File: config.mk
export PLATFORM = asap7
export DESIGN_NAME = regfile_write_arbiter
export DESIGN_NICKNAME = d
export VERILOG_FILES = /design/src/rtl/regfile_write_arbiter_pkg.sv /design/src/rtl/regfile_write_arbiter_hold_buffer.sv /design/src/rtl/regfile_write_arbiter.sv
export SDC_FILE = /design/constraint.sdc
export NUM_CORES = 1
export LEC_CHECK = 0
export BUFFER_PORTS_ARGS = -buffer_cell BUFx4_ASAP7_75t_R
export CAP_MARGIN = 20
export CORE_MARGIN = 1
export CORE_UTILIZATION = 30
export CORNER = TC
export DETAILED_ROUTE_END_ITERATION = 7
export PLACE_DENSITY = 0.54
export SLEW_MARGIN = 20
export SYNTH_ARGS = -nofsm -noshare
export SYNTH_HDL_FRONTEND = slang
export SYNTH_HIERARCHICAL = 1
export SYNTH_MINIMUM_KEEP_SIZE = 0
export SYNTH_SLANG_ARGS = --single-unit
File: constraint.sdc
# times in ps, capacitances in fF
create_clock -name clock -period 730 [get_ports clock]
set_input_delay 109.5 -clock clock [delete_from_list [all_inputs] [get_ports clock]]
set_output_delay 109.5 -clock clock [all_outputs]
set_load 2 [all_outputs]
File: src/rtl/regfile_write_arbiter_pkg.sv
// rtl/regfile_write_arbiter_pkg.sv - shared constants and enums for the register file write arbiter
package regfile_write_arbiter_pkg;

  localparam int RF_DATA_W     = 32;
  localparam int RF_ADDR_W     = 5;
  localparam int RF_STATUS_REG = 30;

  typedef enum logic [1:0] {SRC_NONE, SRC_WB, SRC_MD, SRC_EXC} src_e;
  typedef enum logic [1:0] {IDLE, PEND, FORCE} md_state_e;

endpackage

File: src/rtl/regfile_write_arbiter_hold_buffer.sv
// rtl/regfile_write_arbiter_hold_buffer.sv - one-entry valid/ready result buffer with clear
module regfile_write_arbiter_hold_buffer
  import regfile_write_arbiter_pkg::*;
#(
  parameter int DATA_W = RF_DATA_W,
  parameter int ADDR_W = RF_ADDR_W
) (
  input  logic              clock,
  input  logic              reset,
  input  logic              in_valid,
  input  logic [ADDR_W-1:0] in_rd,
  input  logic [DATA_W-1:0] in_data,
  input  logic              clear,
  output logic              ready,
  output logic              full,
  output logic [ADDR_W-1:0] rd,
  output logic [DATA_W-1:0] data
);

  assign ready = ~full;

  // Capture only while empty, so a clear and a capture never coincide.
  always_ff @(posedge clock or negedge reset) begin
    if (!reset) begin
      full <= 1'b0;
      rd   <= '0;
      data <= '0;
    end else if (clear) begin
      full <= 1'b0;
    end else if (in_valid && !full) begin
      full <= 1'b1;
      rd   <= in_rd;
      data <= in_data;
    end
  end

endmodule

File: src/rtl/regfile_write_arbiter.sv
// rtl/regfile_write_arbiter.sv - shares the register file write port among wb, md and exc
module regfile_write_arbiter
  import regfile_write_arbiter_pkg::*;
#(
  parameter int DATA_W     = RF_DATA_W,
  parameter int ADDR_W     = RF_ADDR_W,
  parameter int STATUS_REG = RF_STATUS_REG,
  parameter int MAX_WAIT   = 4
) (
  input  logic              clock,
  input  logic              reset,
  input  logic              wb_we,
  input  logic              wb_nop,
  input  logic [ADDR_W-1:0] wb_rd,
  input  logic [DATA_W-1:0] wb_data,
  input  logic              md_valid,
  output logic              md_ready,
  input  logic [ADDR_W-1:0] md_rd,
  input  logic [DATA_W-1:0] md_data,
  input  logic              exc_valid,
  output logic              exc_ready,
  input  logic [DATA_W-1:0] exc_code,
  output logic              stall_pipe,
  output logic              md_dropped,
  output logic              ctrl_writeEnable,
  output logic [ADDR_W-1:0] ctrl_writeReg,
  output logic [DATA_W-1:0] data_writeReg
);

  localparam int CNT_W = $clog2(MAX_WAIT + 1);
  localparam logic [CNT_W-1:0] MAX_CNT = CNT_W'(MAX_WAIT);

  logic              wb_eff, md_in_valid, md_cap, md_cancel, md_clear, exc_clear;
  logic              md_full, exc_full;
  logic [ADDR_W-1:0] md_buf_rd, exc_buf_rd;
  logic [DATA_W-1:0] md_buf_data, exc_buf_data;
  logic [ADDR_W-1:0] g_rd;
  logic [DATA_W-1:0] g_data;
  logic [CNT_W-1:0]  wait_cnt, wait_nxt;
  src_e              grant;
  md_state_e         md_state;

  assign wb_eff      = wb_we & ~wb_nop & (wb_rd != '0);
  // An md result aimed at r0 is handshaken but never stored.
  assign md_in_valid = md_valid & (md_rd != '0);
  assign md_cap      = md_in_valid & md_ready;

  regfile_write_arbiter_hold_buffer #(.DATA_W(DATA_W), .ADDR_W(ADDR_W)) u_md_buf (
    .clock(clock), .reset(reset), .in_valid(md_in_valid), .in_rd(md_rd),
    .in_data(md_data), .clear(md_clear), .ready(md_ready), .full(md_full),
    .rd(md_buf_rd), .data(md_buf_data)
  );

  regfile_write_arbiter_hold_buffer #(.DATA_W(DATA_W), .ADDR_W(ADDR_W)) u_exc_buf (
    .clock(clock), .reset(reset), .in_valid(exc_valid), .in_rd(ADDR_W'(STATUS_REG)),
    .in_data(exc_code), .clear(exc_clear), .ready(exc_ready), .full(exc_full),
    .rd(exc_buf_rd), .data(exc_buf_data)
  );

  always_comb begin
    grant  = SRC_NONE;
    g_rd   = '0;
    g_data = '0;
    if (exc_full) begin
      grant  = SRC_EXC;
      g_rd   = exc_buf_rd;
      g_data = exc_buf_data;
    end else if (md_state == FORCE || (!wb_eff && md_full)) begin
      grant  = SRC_MD;
      g_rd   = md_buf_rd;
      g_data = md_buf_data;
    end else if (wb_eff) begin
      grant  = SRC_WB;
      g_rd   = wb_rd;
      g_data = wb_data;
    end
  end

  assign stall_pipe = wb_eff & (exc_full | (md_state == FORCE));
  // A younger wb write to the buffered md destination makes the md value stale.
  assign md_cancel  = (grant == SRC_WB) & md_full & (wb_rd == md_buf_rd);
  assign md_clear   = (grant == SRC_MD) | md_cancel;
  assign exc_clear  = (grant == SRC_EXC);
  assign wait_nxt   = wait_cnt + CNT_W'(1);

  always_ff @(posedge clock or negedge reset) begin
    if (!reset) begin
      md_state   <= IDLE;
      wait_cnt   <= '0;
      md_dropped <= 1'b0;
    end else begin
      md_dropped <= md_cancel;
      case (md_state)
        IDLE: if (md_cap) begin
          md_state <= PEND;
          wait_cnt <= '0;
        end
        PEND: if (md_clear) begin
          md_state <= IDLE;
          wait_cnt <= '0;
        end else begin
          wait_cnt <= wait_nxt;
          if (wait_nxt == MAX_CNT) md_state <= FORCE;
        end
        FORCE: if (grant == SRC_MD) begin
          md_state <= IDLE;
          wait_cnt <= '0;
        end
        default: md_state <= IDLE;
      endcase
    end
  end

  always_ff @(posedge clock or negedge reset) begin
    if (!reset) begin
      ctrl_writeEnable <= 1'b0;
      ctrl_writeReg    <= '0;
      data_writeReg    <= '0;
    end else begin
      ctrl_writeEnable <= (grant != SRC_NONE);
      if (grant != SRC_NONE) begin
        ctrl_writeReg <= g_rd;
        data_writeReg <= g_data;
      end
    end
  end

endmodule

==> impl_metrics.env, run 1 <==
export IMPL_ys_seq_elements=120
export IMPL_grt_overflow=0
export IMPL_syn_to_final_growth_pct=29.5
export IMPL_avgViaCountPerCell=6.85
export IMPL_crit_cells=8
export IMPL_rsz0062_at_grt="false"
export IMPL_cts_root_buffer="BUFx4"
export IMPL_via_count=6744
export IMPL_hold_violations=0
export IMPL_gp_congestion=0.522
export IMPL_setup_violations=0
export IMPL_ys_warn_count=34
export IMPL_max_freq_mhz=2080
export IMPL_yosys_area_top_type="DFFASRHQNx1"
export IMPL_drive_gt1_frac=0.328
export IMPL_drv_slew=0
export IMPL_clk_pin_slew_ps=15
export IMPL_yosys_cell_count_top_type="INVx1"
export IMPL_place_ws_ps=232
export IMPL_status="finished, final reports clean"
export IMPL_max_stage_delay_ps=81
export IMPL_cts_setup_buffers=0
export IMPL_dr_wl_m4_um=219
export IMPL_hold_buffers=0
export IMPL_clk_latency_ps=83
export IMPL_synthesis_area_um2=87.3
export IMPL_start_util=0.306
export IMPL_hold_slack_ps=57.6
export IMPL_hold_depth=1
export IMPL_io_pins=154
export IMPL_clkSinkCount=120
export IMPL_synthTopCellsByCount="INVx1 (130), DFFASRHQNx1 (120), AO21x1 (80)"
export IMPL_cts_made_buffers=17
export IMPL_cts_tree="done"
export IMPL_die_x_um=19.1
export IMPL_grtUsageTotal=0.0795
export IMPL_grt_pass1_wl_um=3530
export IMPL_min_period_over_period=0.659
export IMPL_wirelength_um=2370
export IMPL_core_area_um2=285
export IMPL_r2r_cells=8
export IMPL_netlist_instances=596
export IMPL_path_max_fanout=46
export IMPL_hpwl_um=1560
export IMPL_first_global_vias=6111
export IMPL_yosys_area_top_type_share=0.521
export IMPL_path_class="reg2reg"
export IMPL_utilization=0.397
export IMPL_cts_max_level=4
export IMPL_grt_max_degree=78
export IMPL_drtIter0Drc=164
export IMPL_required_ps=803
export IMPL_setup_tns_ps=0
export IMPL_ant_nets=0
export IMPL_relSlewSlack=0.376
export IMPL_fin_skew_ps=5.79
export IMPL_crit_chain="INVx3 > INVx1 > OA21x2 > AND2x4 > AO21x1 > OR3x1 > BUFx3 > AO21x2"
export IMPL_power_mw=1.08
export IMPL_drt_pass1_iter_count=5
export IMPL_n_antenna_cell=0
export IMPL_synthArstFlopShare=1.00
export IMPL_yosysSeqAreaShare=0.521
export IMPL_cts_resized=0
export IMPL_tightest_slew_ps=200
export IMPL_cap_violations=0
export IMPL_m2_length_um=955
export IMPL_routedWlPerCell_um=2.41
export IMPL_path_buf_inv=3
export IMPL_fin_ws_ps=249
export IMPL_cp_arrival_ps=554
export IMPL_nNetsFinal=959
export IMPL_worstHoldPathType="reg2reg"
export IMPL_crit_family="buffers and inverters"
export IMPL_crit_slowest_cell="OR3x1"
export IMPL_crit_path_start_kind="flop"
export IMPL_ir_worst_vdd_v=0.00293
export IMPL_ys_types=38
export IMPL_cts_buffer_depth=2
export IMPL_p_per_area_nw_per_um2=9530
export IMPL_worst_r2r_setup_slack_ps=249
export IMPL_die_area_um2=363
export IMPL_m3_length_um=1110
export IMPL_ys_flop_type="DFFASRHQNx1"
export IMPL_cp_end_kind="flop"
export IMPL_period_needed_ps=481
export IMPL_io_buffers=153
export IMPL_die_h_um=19.1
export IMPL_drc=0
export IMPL_synthTopCellsByArea="DFFASRHQNx1 (52%), AND4x1 (8.8%), AO21x1 (8.0%)"
export IMPL_num_rows=62
export IMPL_syn_avg_cell_area_um2=0.146
export IMPL_cellLeakagePower_nw=76.2
-- worst reg2reg max path: cells and delay by family (launching register included) --
| kind | cells | stage delay (ps) |
|---|---|---|
| simple gates | 2 | 121 |
| flops | 1 | 68 |
| buf+inv | 3 | 162 |
| compound gates | 3 | 121 |
-- cell usage in the layout, fill, tap and decap left out, drive strengths merged, types with 3 or more instances in the layout --
master and count:
BUF 184, INV 142, TIEHI 124, DFFASRHQN 120, AO21 110, AND4 75
OA21 24, AO221 19, AO222 17, AND2 7, NAND2 6, AO22 4
NOR2 4, AOI21 3, AO32 3
-- sequential cells by signal (all words and copies together), names as in the netlist --
register	cells
u_md_buf/rd	5
md_state	2
data_writeReg	32
ctrl_writeEnable	1
ctrl_writeReg	5
u_md_buf/full	1
u_md_buf/data	32
wait_cnt	3
u_exc_buf/rd	5
md_dropped	1
u_exc_buf/full	1
u_exc_buf/data	32
-- metal layers --
metal | global-route usage | part of all wire
M4 | 0.0274 | 0.092
M5 | 0.0211 | 0.035
M7 | 0 | 0
M3 | 0.151 | 0.47
M6 | 0 | 0
M2 | 0.191 | 0.40
-- cell type report --
cell class / instances / area (um^2)
inverter: 134 / 5.95
sequential: 120 / 45.5
timing repair buffer: 160 / 16.2
clock inverter: 8 / 0.685
clock buffer: 24 / 4.53
multi-input combinational: 289 / 31.0
tap: 124 / 3.62
fill: 1466 / 172
tie: 125 / 5.47
-- power breakdown --
part           total, mW  internal, mW  switching, mW  leakage, nW
sequential         0.353         0.323         0.0297         20.3
clock              0.218         0.132         0.0859         7.49
combinational      0.506         0.248          0.258         48.3
-- metrics by stage --
step	std cells	area [um^2]
after floorplan	717	92.6
after global placement	952	108
after detailed placement	952	108
after CTS	984	113
after global routing	984	113
final	984	113
-- final timing paths --
kind | from | end
worst max-delay path | u_exc_buf/full | u_md_buf/data[15]
worst min-delay path | u_exc_buf/data[28] | u_exc_buf/data[28]
worst max register to register | u_exc_buf/full | u_md_buf/data[15]
worst min register to register | u_exc_buf/data[28] | u_exc_buf/data[28]
max in group asynchronous | reset | u_md_buf/data[23]
min in group asynchronous | reset | u_exc_buf/data[28]
-- kinds of logic (layout without fill, tap and decap cells) --
group,count (synthesis),after routing,synth area share
xor+xnor,2,2,0.00368
simple gates,101,101,0.117
buf+inv,183,326,0.121
flops,120,120,0.521
other cells,4,125,0.00201
compound gates,186,186,0.235
Power figures use the tool's default switching activity.
==> inputs of run 2 (changes only) <==
clock period = 480 ps   (was 730 ps; I/O delays follow)
==> run 2 against run 1 <==
First-iteration DRC count grew 28%. Clock skew fell by 0.41 ps. Total power grew 52%. Final area increased by 0.44%. Via count grew 1.3%. Critical endpoint is now u_md_buf/data[16].
==> impl_metrics.env, run 2 (synthesis gave the netlist of run 1 again) <==
export IMPL_final_common_cell="BUFx4"
export IMPL_fin_ws_ps=29.7
export IMPL_stdcell_area_um2=114
export IMPL_worstHoldPathType="in2async"
export IMPL_n_antenna_cell=0
export IMPL_syn_to_final_growth_pct=30.1
export IMPL_grt_max_degree=58
export IMPL_cts_buffer_depth=2
export IMPL_gp_congestion=0.531
export IMPL_ir_worst_vdd_v=0.00277
export IMPL_die_x_um=19.1
export IMPL_cts_made_buffers=17
export IMPL_first_global_vias=6169
export IMPL_crit_slowest_cell="INVx2"
export IMPL_io_buffers=153
export IMPL_wirelength_um=2420
export IMPL_path_buf_inv=3
export IMPL_drt_pass1_iter_count=4
export IMPL_cap_violations=0
export IMPL_num_rows=62
export IMPL_hpwl_um=1560
export IMPL_drv_slew=0
export IMPL_ant_nets=0
export IMPL_grtUsageTotal=0.0806
export IMPL_drive_gt1_frac=0.332
export IMPL_fillers=1434
export IMPL_period_needed_ps=450
export IMPL_dr_wl_m4_um=232
export IMPL_crit_chain="INVx3 > INVx1 > OA21x2 > AND2x4 > AO21x1 > INVx2 > AND4x1 > AO21x2"
export IMPL_hold_violations=0
export IMPL_cellLeakagePower_nw=76.4
export IMPL_die_h_um=19.1
export IMPL_worst_r2r_setup_slack_ps=30
export IMPL_tightest_slew_ps=184
export IMPL_cts_root_buffer="BUFx4"
export IMPL_required_ps=543
export IMPL_cts_max_level=4
export IMPL_path_class="reg2reg"
export IMPL_cp_end_kind="flop"
export IMPL_max_stage_delay_ps=77
export IMPL_drc=0
export IMPL_setup_violations=0
export IMPL_setup_tns_ps=0
export IMPL_hold_buffers=1
export IMPL_grt_overflow=0
export IMPL_clkSinkCount=120
export IMPL_m3_length_um=1120
export IMPL_place_ws_ps=33.9
export IMPL_die_area_um2=363
export IMPL_cts_tree="done"
export IMPL_nNetsFinal=964
export IMPL_cts_resized=0
export IMPL_m2_length_um=981
export IMPL_path_max_fanout=38
export IMPL_avgViaCountPerCell=6.91
export IMPL_relSlewSlack=0.426
export IMPL_reg_top3="data_writeReg: 32 flops, u_exc_buf/data: 32 flops, u_md_buf/data: 32 flops"
export IMPL_io_pins=154
export IMPL_crit_family="buffers and inverters"
export IMPL_routedWlPerCell_um=2.45
export IMPL_start_util=0.306
export IMPL_via_count=6834
export IMPL_crit_path_start_kind="flop"
export IMPL_rsz0062_at_grt="false"
export IMPL_core_area_um2=285
export IMPL_min_period_over_period=0.938
export IMPL_max_freq_mhz=2220
export IMPL_status="finished, final reports clean"
export IMPL_cts_setup_buffers=0
export IMPL_fin_skew_ps=5.37
export IMPL_clk_latency_ps=83
export IMPL_cp_arrival_ps=514
export IMPL_drtIter0Drc=210
export IMPL_placed_area_um2=108
export IMPL_clk_pin_slew_ps=15
export IMPL_grt_pass1_wl_um=3570
export IMPL_most_common_layout_cells="BUFx4 (154), INVx1 (130), TIEHIx1 (124), DFFASRHQNx1 (120), AO21x1 (80)"
export IMPL_p_per_area_nw_per_um2=14400
export IMPL_hold_slack_ps=11.9
## run 2: worst register-to-register path, delay by kind of cell, from the launching register on
kind | cells | stage delay [ps]
buffers and inverters | 3 | 160
AO/OA/AOI/OAI | 3 | 101
flip-flops | 1 | 68
AND/OR/NAND/NOR | 2 | 101
## run 2: power breakdown
group	switching (mW)	internal [mW]	leakage (nW)
registers	0.0463	0.491	20.3
clock network	0.140	0.181	7.13
logic	0.395	0.379	49.0
total	0.582	1.05	76.4
## run 2: per-layer routing
metal / track usage / part of all wire / vias up
M1: - / - / 2457
M2: 0.192 / 0.41 / 3807
M3: 0.153 / 0.46 / 476
M4: 0.0284 / 0.096 / 94
M5: 0.0233 / 0.037 / 0
M6: 0 / 0 / 0
M7: 0 / 0 / -
## run 2: final timing paths
path,from,endpoint,cells past startpoint
setup / recovery,u_exc_buf/full,u_md_buf/data[16],8
hold / removal,reset,u_md_buf/data[28],2
setup reg to reg,u_exc_buf/full,u_md_buf/data[16],8
hold reg to reg,u_md_buf/data[28],u_md_buf/data[28],1
max in group asynchronous,reset,data_writeReg[9],3
min in group clock,exc_code[5],u_exc_buf/data[5],3
## run 2: layout make-up
| type | count | area [um^2] | share of cell area |
|---|---|---|---|
| inverters | 134 | 5.95 | 0.0524 |
| tie cells | 125 | 5.47 | 0.0482 |
| multi-input cells | 289 | 31.0 | 0.273 |
| clock buffers | 20 | 3.92 | 0.0346 |
| well taps | 124 | 3.62 | 0.0319 |
| repair buffers | 165 | 16.7 | 0.147 |
| clock inverters | 12 | 1.31 | 0.0116 |
| flip-flops and latches | 120 | 45.5 | 0.401 |
## run 2: metrics by stage
step                      std cells  utilization  power (mW)
final                           989        0.399        1.63
after global routing            989        0.399        1.69
after CTS                       989        0.399        1.64
after detailed placement        956        0.380        1.32
after global placement          956        0.380        1.32
after floorplan                 717            -        1.17
==> inputs of run 3 (changes only) <==
BUFFER_PORTS_ARGS = -buffer_cell BUFx2_ASAP7_75t_R   (was -buffer_cell BUFx4_ASAP7_75t_R)
CORE_UTILIZATION = 43   (was 30)
PLACE_DENSITY = unset   (was 0.54)
PLACE_DENSITY_LB_ADDON = 0.12   (was unset)
==> run 3 against run 2 <==
First-iteration DRC count shrank 0.95%. Combinational power fell by 4.8%. Final area down 4.4%. Total power fell by 2.1%. Sequential power hardly changed. Critical path type unchanged.
==> impl_metrics.env, run 3 (synthesis gave the netlist of run 1 again) <==
export IMPL_start_util=0.438
export IMPL_relSlewSlack=0.330
export IMPL_worst_r2r_setup_slack_ps=78
export IMPL_crit_chain="INVx3 > INVx1 > OA21x2 > AND2x4 > AO21x1 > INVx2 > AND4x1 > AO21x1"
export IMPL_die_h_um=16.2
export IMPL_grtUsageTotal=0.103
export IMPL_ant_nets=0
export IMPL_cts_setup_buffers=0
export IMPL_dp_cells=937
export IMPL_routedWlPerCell_um=2.31
export IMPL_fin_skew_ps=5.12
export IMPL_cellLeakagePower_nw=68.9
export IMPL_avgViaCountPerCell=7.18
export IMPL_tightest_slew_ps=214
export IMPL_first_global_vias=6437
export IMPL_gp_congestion=0.537
export IMPL_path_max_fanout=38
export IMPL_m3_length_um=1060
export IMPL_rr_endpoint="u_md_buf/data[1]"
export IMPL_reg_top3="data_writeReg: 32 flops, u_exc_buf/data: 32 flops, u_md_buf/data: 32 flops"
export IMPL_status="finished, final reports clean"
export IMPL_path_class="reg2reg"
export IMPL_io_buffers=153
export IMPL_most_common_layout_cells="BUFx2 (153), INVx1 (130), TIEHIx1 (124), DFFASRHQNx1 (120), AO21x1 (80)"
export IMPL_setup_tns_ps=0
export IMPL_n_antenna_cell=0
export IMPL_cp_end_kind="flop"
export IMPL_drive_gt1_frac=0.332
export IMPL_drtIter0Drc=208
export IMPL_period_needed_ps=402
export IMPL_stdcell_area_um2=109
export IMPL_syn_to_final_growth_pct=24.3
export IMPL_clkSinkCount=120
export IMPL_r2r_cells=8
export IMPL_utilization=0.544
export IMPL_cp_arrival_ps=464
export IMPL_drv_slew=0
export IMPL_cpMostUsedCell="AO21x1"
export IMPL_fillers=1095
export IMPL_ir_worst_vdd_v=0.00396
export IMPL_cts_root_buffer="BUFx4"
export IMPL_core_area_um2=199
export IMPL_drc=0
export IMPL_crit_path_start_kind="flop"
export IMPL_placed_area_um2=103
export IMPL_dr_wl_m4_um=251
export IMPL_cts_made_buffers=17
export IMPL_grt_max_degree=62
export IMPL_cts_tree="done"
export IMPL_power_mw=1.60
export IMPL_io_pins=154
export IMPL_cts_resized=0
export IMPL_fin_ws_ps=77.7
export IMPL_r2r_start="u_exc_buf/full"
export IMPL_max_freq_mhz=2490
export IMPL_crit_slowest_cell="DFFASRHQNx1"
export IMPL_grt_pass1_wl_um=3410
export IMPL_hold_violations=0
export IMPL_drt_pass1_iter_count=4
export IMPL_cap_violations=0
export IMPL_cts_buffer_depth=2
export IMPL_die_area_um2=264
export IMPL_final_cells=969
export IMPL_nNetsFinal=964
export IMPL_max_stage_delay_ps=68
export IMPL_m2_length_um=837
export IMPL_p_per_area_nw_per_um2=14700
export IMPL_worstHoldPathType="in2async"
export IMPL_setup_violations=0
export IMPL_wirelength_um=2240
export IMPL_rsz0062_at_grt="false"
export IMPL_hpwl_um=1520
export IMPL_via_count=6959
export IMPL_place_ws_ps=79.4
export IMPL_hold_slack_ps=7.29
export IMPL_cts_max_level=4
export IMPL_die_x_um=16.2
export IMPL_clk_pin_slew_ps=14
export IMPL_grt_overflow=0
export IMPL_num_rows=52
export IMPL_required_ps=542
export IMPL_clk_latency_ps=83
export IMPL_hold_buffers=0
export IMPL_final_common_cell="BUFx2"
export IMPL_min_period_over_period=0.838
[run 3: routing by layer]
metal	share of wire	global-route usage
M7	0	0
M6	0	0
M5	0.040	0.0318
M4	0.11	0.0299
M3	0.47	0.200
M2	0.37	0.242
[run 3: where the power goes]
| part | leakage, nW | switching (mW) | internal (mW) |
|---|---|---|---|
| Sequential | 20.3 | 0.0476 | 0.492 |
| Clock | 7.30 | 0.128 | 0.194 |
| Combinational | 41.3 | 0.395 | 0.342 |
[run 3: worst max-delay path by stage]
stage,start,endpoint,slack (ps),cells after the start
finish,u_exc_buf/full,u_md_buf/data[1],78,8
global route,u_exc_buf/full,u_md_buf/data[9],71,8
CTS,u_exc_buf/full,stall_pipe,85,5
detailed placement,wb_rd[0],u_md_buf/data[8],79,8
global placement,wb_rd[0],u_md_buf/data[0],84,8
floorplan,wb_rd[4],u_md_buf/data[0],138,10
[run 3: worst max-delay path: cells and delay by family (launching register included)]
kind / cells / cell delay, ps
AO/OA/AOI/OAI: 3 / 84
buffers and inverters: 3 / 136
flip-flops: 1 / 68
AND/OR/NAND/NOR: 2 / 70
[run 3: layout make-up]
type / instances / area [um^2] / area share
inverters: 134 / 5.95 / 0.0548
well taps: 104 / 3.03 / 0.0279
repair buffers: 165 / 12.4 / 0.114
clock inverters: 9 / 0.758 / 0.00699
multi-input cells: 289 / 31.0 / 0.286
tie cells: 125 / 5.47 / 0.0504
clock buffers: 23 / 4.37 / 0.0403
flip-flops and latches: 120 / 45.5 / 0.419
